## src/rtl/cond_branch_ctrl.sv

```systemverilog
// cond_branch_ctrl
//   Sequences conditional execution and branch resolution. It holds the
//   architectural NZCV flag register and evaluates a 4-bit condition code
//   for each decode-stage request using a Req/Ack handshake. For a taken
//   branch it pulses PcSel once and holds Flush for FLUSH_CYCLES cycles.
//
//   Optional build macro: COND_FLAG_FWD_EN
//     When defined, a FlagWr in the EVAL cycle forwards {N_in,Z_in,C_in,V_in}
//     straight into that cycle's evaluation.
//
// Parameters
//   FLUSH_CYCLES : cycles Flush is held after a taken branch (1..15)
//   CNT_W        : flush counter width, 2**CNT_W > FLUSH_CYCLES
//
// Ports
//   Clk, Reset          : clock (rising edge), synchronous active-high reset
//   Req, Code, IsBranch : request, condition code, branch flag (sampled in IDLE)
//   FlagWr, N_in..V_in  : ALU flag write enable and flag values
//   Ack, CondPass       : one-cycle result pulse and condition outcome
//   PcSel, Flush        : branch target select pulse, pipeline squash
//   Busy                : FSM not in IDLE
//   Flags               : flag register {N,Z,C,V}
module cond_branch_ctrl #(
  parameter int unsigned FLUSH_CYCLES = 2,
  parameter int unsigned CNT_W        = 4
) (
  input  logic       Clk,
  input  logic       Reset,
  input  logic       Req,
  input  logic [3:0] Code,
  input  logic       IsBranch,
  input  logic       FlagWr,
  input  logic       N_in,
  input  logic       Z_in,
  input  logic       C_in,
  input  logic       V_in,
  output logic       Ack,
  output logic       CondPass,
  output logic       PcSel,
  output logic       Flush,
  output logic       Busy,
  output logic [3:0] Flags
);

  typedef enum logic [1:0] {
    S_IDLE  = 2'd0,
    S_EVAL  = 2'd1,
    S_FLUSH = 2'd2
  } state_t;

  localparam logic [CNT_W-1:0] CNT_LOAD = CNT_W'(FLUSH_CYCLES - 1);

  state_t           state, state_nx;
  logic [CNT_W-1:0] cnt, cnt_nx;
  logic [3:0]       code_q;
  logic             isbr_q;
  logic [3:0]       eval_src;
  logic             pass;

  always_ff @(posedge Clk) begin
    if (Reset) begin
      state  <= S_IDLE;
      cnt    <= '0;
      Flags  <= '0;
      code_q <= '0;
      isbr_q <= 1'b0;
    end else begin
      state <= state_nx;
      cnt   <= cnt_nx;
      if (FlagWr) begin
        Flags <= {N_in, Z_in, C_in, V_in};
      end
      if (state == S_IDLE && Req) begin
        code_q <= Code;
        isbr_q <= IsBranch;
      end
    end
  end

`ifdef COND_FLAG_FWD_EN
  assign eval_src = (state == S_EVAL && FlagWr) ? {N_in, Z_in, C_in, V_in} : Flags;
`else
  assign eval_src = Flags;
`endif

  always_comb begin
    logic n, z, c, v;
    {n, z, c, v} = eval_src;
    pass = 1'b0;
    case (code_q)
      4'b0000: pass = z;
      4'b0001: pass = !z;
      4'b0010: pass = c;
      4'b0011: pass = !c;
      4'b0100: pass = n;
      4'b0101: pass = !n;
      4'b0110: pass = v;
      4'b0111: pass = !v;
      4'b1000: pass = c && !z;
      4'b1001: pass = !c || z;
      4'b1010: pass = (n == v);
      4'b1011: pass = (n != v);
      4'b1100: pass = !z && (n == v);
      4'b1101: pass = z || (n != v);
      4'b1110: pass = 1'b1;
      default: pass = 1'b0;
    endcase
  end

  always_comb begin
    state_nx = state;
    cnt_nx   = cnt;
    Ack      = 1'b0;
    CondPass = 1'b0;
    PcSel    = 1'b0;
    Flush    = 1'b0;
    Busy     = 1'b1;
    case (state)
      S_IDLE: begin
        Busy = 1'b0;
        if (Req) begin
          state_nx = S_EVAL;
        end
      end
      S_EVAL: begin
        Ack      = 1'b1;
        CondPass = pass;
        if (isbr_q && pass) begin
          state_nx = S_FLUSH;
          cnt_nx   = CNT_LOAD;
        end else begin
          state_nx = S_IDLE;
        end
      end
      S_FLUSH: begin
        Flush = 1'b1;
        // The counter is loaded with CNT_LOAD on entry and only counts down,
        // so it equals CNT_LOAD exactly in the first flush cycle.
        PcSel = (cnt == CNT_LOAD);
        if (cnt == '0) begin
          state_nx = S_IDLE;
        end else begin
          cnt_nx = cnt - 1'b1;
        end
      end
      default: begin
        state_nx = S_IDLE;
        Busy     = 1'b0;
      end
    endcase
  end

endmodule

```

## config.mk

```make
export PLATFORM = asap7
export DESIGN_NAME = cond_branch_ctrl
export DESIGN_NICKNAME = d
export VERILOG_FILES = /design/src/rtl/cond_branch_ctrl.sv
export SDC_FILE = /design/constraint.sdc
export NUM_CORES = 1
export LEC_CHECK = 0
export BUFFER_PORTS_ARGS = -buffer_cell BUFx4_ASAP7_75t_R
export CORE_ASPECT_RATIO = 0.9
export CORE_MARGIN = 1
export CORE_UTILIZATION = 28
export CORNER = BC
export DETAILED_ROUTE_END_ITERATION = 8
export PLACE_DENSITY = 0.58
export SLEW_MARGIN = 0
export SYNTH_ARGS = -nofsm -noshare
export SYNTH_HDL_FRONTEND = slang
export SYNTH_SLANG_ARGS = --single-unit
```

## constraint.sdc

```tcl
# times in ps, capacitances in fF
create_clock -name Clk -period 280 [get_ports Clk]
set_input_delay 42 -clock Clk [delete_from_list [all_inputs] [get_ports Clk]]
set_output_delay 42 -clock Clk [all_outputs]
set_load 0.5 [all_outputs]
```

# Yosys cells after proc, flatten, opt, wreduce, memory -nomap -nowiden
# Cells that the tools add are included.
[op_classes]
addsub = 1
n_eq_ne = 23
muxes = 13
reduce_logical = 17
[op_table]
columns = ["operator", "count"]
rows = [
  ["$eq A4 B4 Y1 const B", 7],
  ["$eq A4 B3 Y1 const B", 4],
  ["$pmux W1 S15", 1],
  ["$eq A4 B1 Y1 const B", 2],
  ["$eq A4 B2 Y1 const B", 2],
  ["$logic_not A4 Y1", 2],
  ["$mux W4", 2],
  ["$ne A2 B2 Y1 const B", 4],
  ["$pmux W4 S2", 1],
  ["$mux W2", 3],
  ["$pmux W2 S3", 1],
  ["$mux W1", 5],
  ["$logic_and A1 B1 Y1", 4],
  ["$logic_not A1 Y1", 4],
  ["$sub A4 B1 Y4 const B", 1],
  ["$reduce_and A3 Y1", 1],
  ["$eq A2 B1 Y1 const B", 1],
  ["$eq A2 B2 Y1 const B", 1],
  ["$logic_not A2 Y1", 1],
  ["$logic_or A1 B1 Y1", 2],
  ["$reduce_and A2 Y1", 1],
  ["$reduce_bool A2 Y1", 1],
  ["$reduce_or A2 Y1", 1],
  ["$eq A1 B1 Y1", 1],
  ["$ne A1 B1 Y1", 1],
]
[totals]
regBits = 15
inputBits = 13

# Longest topological paths before layout
# Gate-level depths: netlist of run 1.
[depth]
depth_word = 6
mapped_depth = 6
depth_no_buf = 6

# Least setup slack after synthesis of run 1
# Ideal clock, no wire load.
[synth_timing]
kind = "register to register"
from = "reg code_q[2]"
to = "reg cnt[3]"
setup_ps = 10.1
arrival_ps = 194.2
setup_slack_ps = 75.7
path_stages_with_launch = 7
n_path_buf = 0
period_less_slack_ps = 204.3
cell_sequence = "DFFHQNx1 > INVx3 > OR4x1 > OA211x2 > OA21x2 > OR4x2 > OA211x2"
[synth_via]
elab_chain_cells = 5
elab_cells_between_ends = 19
classes_between = "15 x eq/ne; 1 x mux; 3 x reduce/logical"
[synth_lines]
columns = ["item", "line", "rtl"]
rows = [
  ["from (decl)", "55", "logic [3:0] code_q;"],
  ["from (signal assigned)", "74", "code_q <= Code;"],
  ["$eq A4 B4 Y1, or another cell as far along", "90", "case (code_q)"],
  ["$pmux W1 S15 *", "90", ""],
  ["$logic_and A1 B1 Y1 *", "128", "if (isbr_q && pass) begin"],
  ["$ne A2 B2 Y1 (no line) *", "n/a", ""],
  ["$reduce_and A3 Y1 (no line) *", "n/a", ""],
  ["to (signal assigned)", "69", "cnt <= cnt_nx;"],
  ["to (decl)", "54", "logic [CNT_W-1:0] cnt, cnt_nx;"],
]
# Every way passes the cells marked *; elsewhere a longest branch is shown, timed or not.
# A chain may end at the register's enable or synchronous reset.

# Worst setup path after layout of run 1
[layout_timing]
from = "reg code_q[2]"
to = "out CondPass"
[layout_via]
elab_chain_cells = 3
elab_cells_between_ends = 17
classes_between = "14 x eq/ne; 2 x mux; 1 x reduce/logical"
[layout_lines]
columns = ["item", "line", "rtl"]
rows = [
  ["$eq A4 B4 Y1, or another cell as far along", "90", ""],
  ["$pmux W1 S15 *", "90", ""],
  ["$mux W1 *", "118", "case (state)"],
  ["to (decl)", "38", "output logic CondPass,"],
]
# Marked as above.

==> qor.txt, run 1 <==
I/O pin cnt: 22
ANT cells: 0
Routed WL: 207 µm
PD cells: 11,600 mW/mm²
Clk pwr share: 25.5%
#FFs+latches synth: 15
Cell variety after synth: 23
Die Area: 71.0 µm²
CP Cell Sequence: INVx3 > OR4x1 > OA211x2 > OA21x2 > NOR3x1 > BUFx4
Post-Synthesis Cells: 94
DRC viols: 0
via count: 794
post-CTS setup buffer count: 0
post-DP HPWL: 172 µm
cell family with most CP delay: flip-flops
Initial Utilization: 29.0%
largest net degree at the start of global routing: 13
commonest non-fill, non-tap cell in the layout: BUFx4
Syn. warnings: 1
Worst EP arrival: 197 ps
Worst slew margin: 83.9%
clock sinks: 15
routability cong.: 0.490
skew final: 2.13 ps
area growth from synthesis to layout: 30.3%
fin crit share: 85.2%
setup ws final: 41.5 ps
Syn Nets: 107
DR vias/cell: 4.96
CTS Buffer Depth: 2
Clock H-tree levels: 1
setup TNS: 0 ps
Worst-Margin Slew: 51.4 ps
chip height: 8.09 µm
DR WL/cell: 1.29 µm
GRT M3 Usage: 7.81%
Worst-path clk slew: 20 ps
RSZ-0062 raised after global routing: no
HP Class: in -> reg
Filler cells: 213
gr busiest metal: M2
crit path max fanout: 5
M2 usage in global routing: 8.26%
Logic pwr share: 23.1%
Worst setup SP type: flip-flop
crit-path max cell delay: 52 ps
FP Rows: 22
first-pass GRT wire length: 372 µm
switching part of the total: 26.0%
P_leak: 0.00879 µW
sequential share of the synthesized area: 37.9%
Mapped Area: 11.5 µm²
Switching Power: 45.3 µW
CTS-repair resized insts: 0
run status: complete, no violations
CTS hold repair buffers: 0
CP required: 238 ps
Internal Power: 129 µW
Reg power frac: 51.4%
post-route ant nets: 0
Clk Latency, worst-skew pair: 31 ps
core area: 39.8 µm²
grt total ovfl: 0
CTS tree: built
fin. max-slew vios: 0
Max Freq: 4190 MHz
clock root buffer: BUFx2
WS Path Type: reg -> out
CP bufs+invs: 2
M4 Use GR: 2.78%
Num CTS Buffers: 3
Peak VDD IR: 2250 µV
number of max-cap violations: 0
DP Worst Slack: 70.3 ps
share of layout cells above drive strength 1: 45.7%
initial drt markers: 3
Period minus WS final: 239 ps
First-pass DRT Iterations: 2
Setup crit end kind: primary output
die width: 8.77 µm
most frequent cells in the layout: 21 x BUFx4, 16 x INVx1, 15 x DFFHQNx1, 11 x OA211x2, 9 x NAND2x1
R2R Setup Slk: 75 ps
Syn Area/Cell: 0.123 µm²
nets: 130
vias in the first global route: 885
Hold Vio Cnt, Final: 0
GRT Util Overall: 4.09%
Setup-failing EPs final: 0
Port Buffer Count: 21
crit path max-delay cell type: DFFHQNx1
final core occ: 37.8%
## per-layer routing
metal | wire length [µm] | share of wire [%]
M2 | 89 | 43
M3 | 91 | 44
M4 | 19 | 9.2
M5 | 6 | 2.9
M6 | 0 | 0
M7 | 0 | 0
## path summary, 6_finish.rpt
path	start	endpoint	cells past startpoint
min	Reset	cnt[0]$_SDFFE_PP0P_	2
min reg2reg	state[1]$_SDFFE_PP0P_	state[0]$_SDFFE_PP0P_	2
max	code_q[2]$_SDFFE_PP0P_	CondPass	6
max reg2reg	code_q[2]$_SDFFE_PP0P_	cnt[3]$_SDFFE_PP0P_	6
## power by group through the flow
stage / clock network [µW] / registers (µW) / logic, µW
after floorplan: 0 / 92.1 / 28.3
after global placement: 0 / 92.6 / 40.4
after detailed placement: 0 / 92.6 / 40.6
after CTS: 45.0 / 89.7 / 40.7
after global routing: 47.5 / 90.0 / 42.3
final: 44.4 / 89.6 / 40.3
## state kept, by name (all words and copies together), names as in the netlist
name,flops
Flags,4
cnt,4
code_q,4
isbr_q,1
state,2
## area by class of cell
type,instances,area (µm²),area share (%)
multi-input combinational,58,6.11,40.6
sequential,15,4.37,29.1
timing repair buffer,21,2.14,14.2
tap,44,1.28,8.53
inverter,18,0.846,5.62
clock buffer,4,0.292,1.94
## cells by family (layout without fill, tap and decap cells)
family	count (synthesis)	count (layout)	share of synthesized area, %
flops	15	15	37.9
compound gates	27	27	26.9
xor+xnor	1	1	1.39
buf+inv	21	43	9.22
simple gates	30	30	24.6
## synthesized netlist by cell type
cell,instances,area [µm²]
OA211x2,11,1.28
OR4x1,1,0.102
INVx1,16,0.700
OA21x2,3,0.306
AND3x1,2,0.175
AND2x2,8,0.700
XOR2x2,1,0.160
AO221x2,1,0.160
AOI221x1,1,0.204
DFFHQNx1,15,4.37
AND4x1,2,0.204
INVx3,2,0.146
AO32x1,1,0.117
NAND2x1,9,0.787
AOI211x1,1,0.175
OR2x2,1,0.0875
AOI21x1,1,0.117
AO21x1,7,0.612
OR4x2,1,0.117
AO22x1,1,0.131
NOR2x1,4,0.350
NOR3x1,2,0.321
BUFx2,3,0.219
## stage by stage
step	cell area [µm²]	hold slack, ps	instances	total power [µW]
global placement	14.8	56.6	156	133
detailed placement	14.8	57.2	156	133
finish	15.0	24.2	160	174
CTS	15.0	24.3	160	175
floorplan	11.5	41.5	94	120
global route	15.0	23.8	160	180
Power figures use the tool's default switching activity.
==> run 2: changes to the inputs <==
- clock period: 280 -> 250 ps (I/O delays scaled with it)
==> run 2 against run 1 <==
First-iteration DRC count grew to 6.7 times the previous value. Sequential cell count did not move. Utilization did not move. Combinational power rose by 12%. Critical path depth unchanged. Routed wire length fell by 1.4%. Worst setup slack worse by 26 ps. Cell area unchanged. Non-clock buffer count did not move. Register-to-register slack worse by 32 ps. Critical path type unchanged. Highest routed layer unchanged.
==> qor.txt, run 2 (synthesized netlist as in run 1, its figures left out) <==
crit path max-delay cell type: DFFHQNx1
WS Path Type: reg -> out
run status: complete, no violations
fin crit share: 94.0%
post-CTS setup buffer count: 0
CTS hold repair buffers: 0
Filler cells: 202
initial drt markers: 20
P_leak: 0.00879 µW
M3 WL: 87 µm
crit-path max cell delay: 52 ps
clock root buffer: BUFx2
I/O pin cnt: 22
nets: 130
Clk Latency, worst-skew pair: 31 ps
hold_sp: Reset
Peak VDD IR: 2630 µV
clock sinks: 15
Worst setup SP type: flip-flop
post-route ant nets: 0
WL M4: 21 µm
PD cells: 13,000 mW/mm²
Hold Path Depth: 2
number of max-cap violations: 0
Max Freq: 4260 MHz
DRT M2 WL: 89 µm
footprint of the multi-input gates: 6.11 µm²
CTS tree: built
Die Area: 71.0 µm²
Num CTS Buffers: 3
largest net degree at the start of global routing: 13
CP required: 213 ps
ANT cells: 0
skew final: 1.68 ps
fin. max-slew vios: 0
area growth from synthesis to layout: 30.3%
chip height: 8.09 µm
HP Class: in -> reg
Initial Utilization: 29.0%
worst hold endpoint: cnt[0]$_SDFFE_PP0P_
final core occ: 37.8%
Setup crit end kind: primary output
share of layout cells above drive strength 1: 45.7%
core area: 39.8 µm²
CTS-repair resized insts: 0
Setup-failing EPs final: 0
reg2reg start: code_q[2]$_SDFFE_PP0P_
Worst-path clk slew: 19 ps
commonest non-fill, non-tap cell in the layout: BUFx4
DR WL/cell: 1.28 µm
Routed WL: 204 µm
Worst EP arrival: 197 ps
post-DP HPWL: 166 µm
top flop regs: Flags (4), cnt (4), code_q (4)
Worst-Margin Slew: 51.6 ps
Port Buffer Count: 21
CTS Buffer Depth: 2
Worst slew margin: 83.9%
die width: 8.77 µm
via count: 825
routability cong.: 0.490
first-pass GRT wire length: 352 µm
Fin Hold WS: 20.4 ps
vias in the first global route: 858
GRT Util Overall: 3.88%
Clock H-tree levels: 1
Worst Reg-to-Reg Cells: 6
Period minus WS final: 235 ps
RSZ-0062 raised after global routing: no
CP Cell Sequence: INVx3 > OR4x1 > OA211x2 > OA21x2 > NOR3x1 > BUFx4
R2R Setup Slk: 44 ps
First-pass DRT Iterations: 2
most frequent cells in the layout: 21 x BUFx4, 16 x INVx1, 15 x DFFHQNx1, 11 x OA211x2, 9 x NAND2x1
FP Rows: 22
grt total ovfl: 0
reg2reg end: cnt[3]$_SDFFE_PP0P_
Hold Vio Cnt, Final: 0
DRC viols: 0
crit path max fanout: 5
DR vias/cell: 5.16
setup TNS: 0 ps
total area of sequential cells: 4.37 µm²
## run 2: cell counts in the layout (fill, tap and decap cells not counted)
No cell type changed its count.
## run 2: stage by stage
step / setup slack (ps) / power (µW) / cell area, µm² / cells
after floorplan: 45.7 / 135 / 11.5 / 94
after global placement: 42.6 / 149 / 14.8 / 156
after detailed placement: 40.0 / 149 / 14.8 / 156
after CTS: 14.8 / 197 / 15.0 / 160
after global routing: 8.22 / 202 / 15.0 / 160
final: 15.1 / 195 / 15.0 / 160
## run 2: worst max path at each step
stage                      startpoint                   to  cells after the start
6_report       code_q[2]$_SDFFE_PP0P_             CondPass                      6
5_1_grt        code_q[2]$_SDFFE_PP0P_             CondPass                      6
4_1_cts        code_q[2]$_SDFFE_PP0P_             CondPass                      6
3_5_place_dp   code_q[2]$_SDFFE_PP0P_  cnt[3]$_SDFFE_PP0P_                      6
3_3_place_gp   code_q[2]$_SDFFE_PP0P_  cnt[3]$_SDFFE_PP0P_                      6
2_1_floorplan  code_q[2]$_SDFFE_PP0P_  cnt[3]$_SDFFE_PP0P_                      6
## run 2: layout make-up
class	instances	area share [%]
clock buffers	4	1.94
inverters	18	5.62
multi-input cells	58	40.6
flip-flops and latches	15	29.1
well taps	44	8.53
repair buffers	21	14.2
## run 2: routing by layer
metal  global-route usage (%)  vias to the layer above  part of all wire [%]
M1                          -                      362                     -
M5                       1.03                        0                   2.9
M2                       8.35                      419                    44
M7                          0                        -                     0
M4                       2.84                        9                    10
M3                       6.88                       35                    43
M6                          0                        0                     0
## run 2: worst max-delay path, delay by kind of cell, from the launching register on
kind | cells | cell delay, ps
flip-flops | 1 | 52
AO/OA/AOI/OAI | 2 | 48
AND/OR/NAND/NOR | 2 | 36
buffers and inverters | 2 | 29
## run 2: report_power, final
part | total [µW] | internal, µW | switching (µW)
clock network | 49.5 | 21.3 | 28.1
logic | 45.1 | 27.8 | 17.3
registers | 100 | 95.4 | 4.99
==> run 3: changes to the inputs <==
- CORE_UTILIZATION: 28 -> 40
- PLACE_DENSITY: 0.58 -> 0.73
==> run 3 against run 2 <==
Combinational power barely moved. Non-clock buffer count did not move. Register-to-register slack barely moved. Cell area fell by 1.6%. Sequential cell count did not move. Hold slack got worse by 0.44 ps. Maximum frequency rose by 0.45%. Utilization rose by 16 points. Global-route usage rose by 1.1 points. Critical path depth did not move. Cell count fell by 5.0%. Clock power barely moved.
==> qor.txt, run 3 (synthesized netlist as in run 1, its figures left out) <==
CP Cell Sequence: INVx3 > OR4x1 > OA211x2 > OA21x2 > NOR3x1 > BUFx4
fin crit share: 93.6%
Clk Latency, worst-skew pair: 31 ps
Worst-Margin Slew: 49.1 ps
R2R Setup Slk: 44 ps
grt total ovfl: 0
Peak VDD IR: 6890 µV
WS Path Type: reg -> out
largest net degree at the start of global routing: 13
ANT cells: 0
number of max-cap violations: 0
area growth from synthesis to layout: 28.3%
PD cells: 13,200 mW/mm²
skew final: 2.25 ps
crit-path max cell delay: 52 ps
Hold Vio Cnt, Final: 0
chip height: 7.10 µm
Switching Power: 50.4 µW
post-CTS setup buffer count: 0
commonest non-fill, non-tap cell in the layout: BUFx4
M3 WL: 88 µm
Hold Path Depth: 2
CP bufs+invs: 2
DR WL/cell: 1.30 µm
die width: 7.66 µm
Die Area: 54.4 µm²
vias in the first global route: 856
post-DP HPWL: 163 µm
First-pass DRT Iterations: 4
Initial Utilization: 42.3%
reg2reg end: cnt[3]$_SDFFE_PP0P_
initial drt markers: 45
top flop regs: Flags (4), cnt (4), code_q (4)
Worst Reg-to-Reg Cells: 6
Port Buffer Count: 21
Max Freq: 4280 MHz
Clk pwr share: 25.3%
Num CTS Buffers: 3
crit path max-delay cell type: DFFHQNx1
Setup crit end kind: primary output
CTS Buffer Depth: 2
run status: complete, no violations
hold_sp: Reset
Reg power frac: 51.5%
reg2reg start: code_q[2]$_SDFFE_PP0P_
via count: 864
FP Rows: 18
nets: 130
setup TNS: 0 ps
DR vias/cell: 5.68
I/O pin cnt: 22
Internal Power: 144 µW
crit path max fanout: 5
Worst setup SP type: flip-flop
Worst EP arrival: 196 ps
core area: 27.3 µm²
Power Total: 195 µW
routability cong.: 0.473
Worst-path clk slew: 19 ps
share of layout cells above drive strength 1: 45.7%
CTS hold repair buffers: 0
Filler cells: 157
CTS tree: built
GRT Util Overall: 4.98%
first-pass GRT wire length: 346 µm
cell family with most CP delay: flip-flops
post-route ant nets: 0
switching part of the total: 25.9%
HP Class: in -> reg
Period minus WS final: 234 ps
RSZ-0062 raised after global routing: no
Clock H-tree levels: 1
clock sinks: 15
Worst slew margin: 84.7%
Routed WL: 198 µm
most frequent cells in the layout: 21 x BUFx4, 16 x INVx1, 15 x DFFHQNx1, 11 x OA211x2, 9 x NAND2x1
WL M4: 11 µm
clock root buffer: BUFx2
DRT M2 WL: 85 µm
Setup-failing EPs final: 0
Logic pwr share: 23.2%
DRC viols: 0
CP required: 213 ps
fin. max-slew vios: 0
P_leak: 0.00879 µW
CTS-repair resized insts: 0
worst hold endpoint: cnt[0]$_SDFFE_PP0P_
## run 3: cell counts in the layout (fill, tap and decap cells not counted)
No cell type changed its count.
## run 3: cell type report
cell class / count / area (µm²) / share of cell area [%]
well taps: 36 / 1.05 / 7.09
inverters: 18 / 0.846 / 5.71
flip-flops and latches: 15 / 4.37 / 29.5
repair buffers: 21 / 2.14 / 14.5
multi-input cells: 58 / 6.11 / 41.2
clock buffers: 4 / 0.292 / 1.97
## run 3: per-stage QoR
stage | setup slack (ps) | cells | util, % | instance area [µm²] | hold WS (ps)
2_1_floorplan | 45.7 | 94 | - | 11.5 | 37.0
6_report | 16.1 | 152 | 54.3 | 14.8 | 20.0
3_3_place_gp | 42.4 | 148 | 53.2 | 14.5 | 55.7
3_5_place_dp | 40.0 | 148 | 53.2 | 14.5 | 55.3
5_1_grt | 10.3 | 152 | 54.3 | 14.8 | 18.8
4_1_cts | 15.6 | 152 | 54.3 | 14.8 | 19.7
## run 3: metal layers
layer	global-route usage (%)	part of all wire, %	up-vias
M1	-	-	362
M2	11.4	43	440
M3	8.94	44	48
M4	1.45	5.6	14
M5	2.68	5.6	0
M6	0	0	0
M7	0	0	-
## run 3: how the worst max path moves through the flow
stage                                endpoint  slack, ps  cells past startpoint                   start
after global placement    cnt[3]$_SDFFE_PP0P_         42                      6  code_q[2]$_SDFFE_PP0P_
final                                CondPass         16                      6  code_q[2]$_SDFFE_PP0P_
after floorplan           cnt[3]$_SDFFE_PP0P_         46                      6  code_q[2]$_SDFFE_PP0P_
after global routing                 CondPass         10                      6  code_q[2]$_SDFFE_PP0P_
after CTS                            CondPass         16                      6  code_q[2]$_SDFFE_PP0P_
after detailed placement  cnt[3]$_SDFFE_PP0P_         40                      6  code_q[2]$_SDFFE_PP0P_
## run 3: worst register-to-register path: cells and delay by family, from the launching register on
kind,cells,stage delay [ps]
AOI/OAI and AO/OA,3,79
buffers and inverters,1,10
and+or+nand+nor,2,64
DFF,1,52
## run 3: power by group through the flow
| stage | clock network [µW] | registers, µW | logic, µW |
|---|---|---|---|
| final | 49.4 | 100 | 45.1 |
| after global routing | 53.3 | 101 | 47.5 |
| after CTS | 50.1 | 100 | 45.5 |
| after detailed placement | 0 | 104 | 45.4 |
| after global placement | 0 | 104 | 44.9 |
| after floorplan | 0 | 103 | 31.7 |
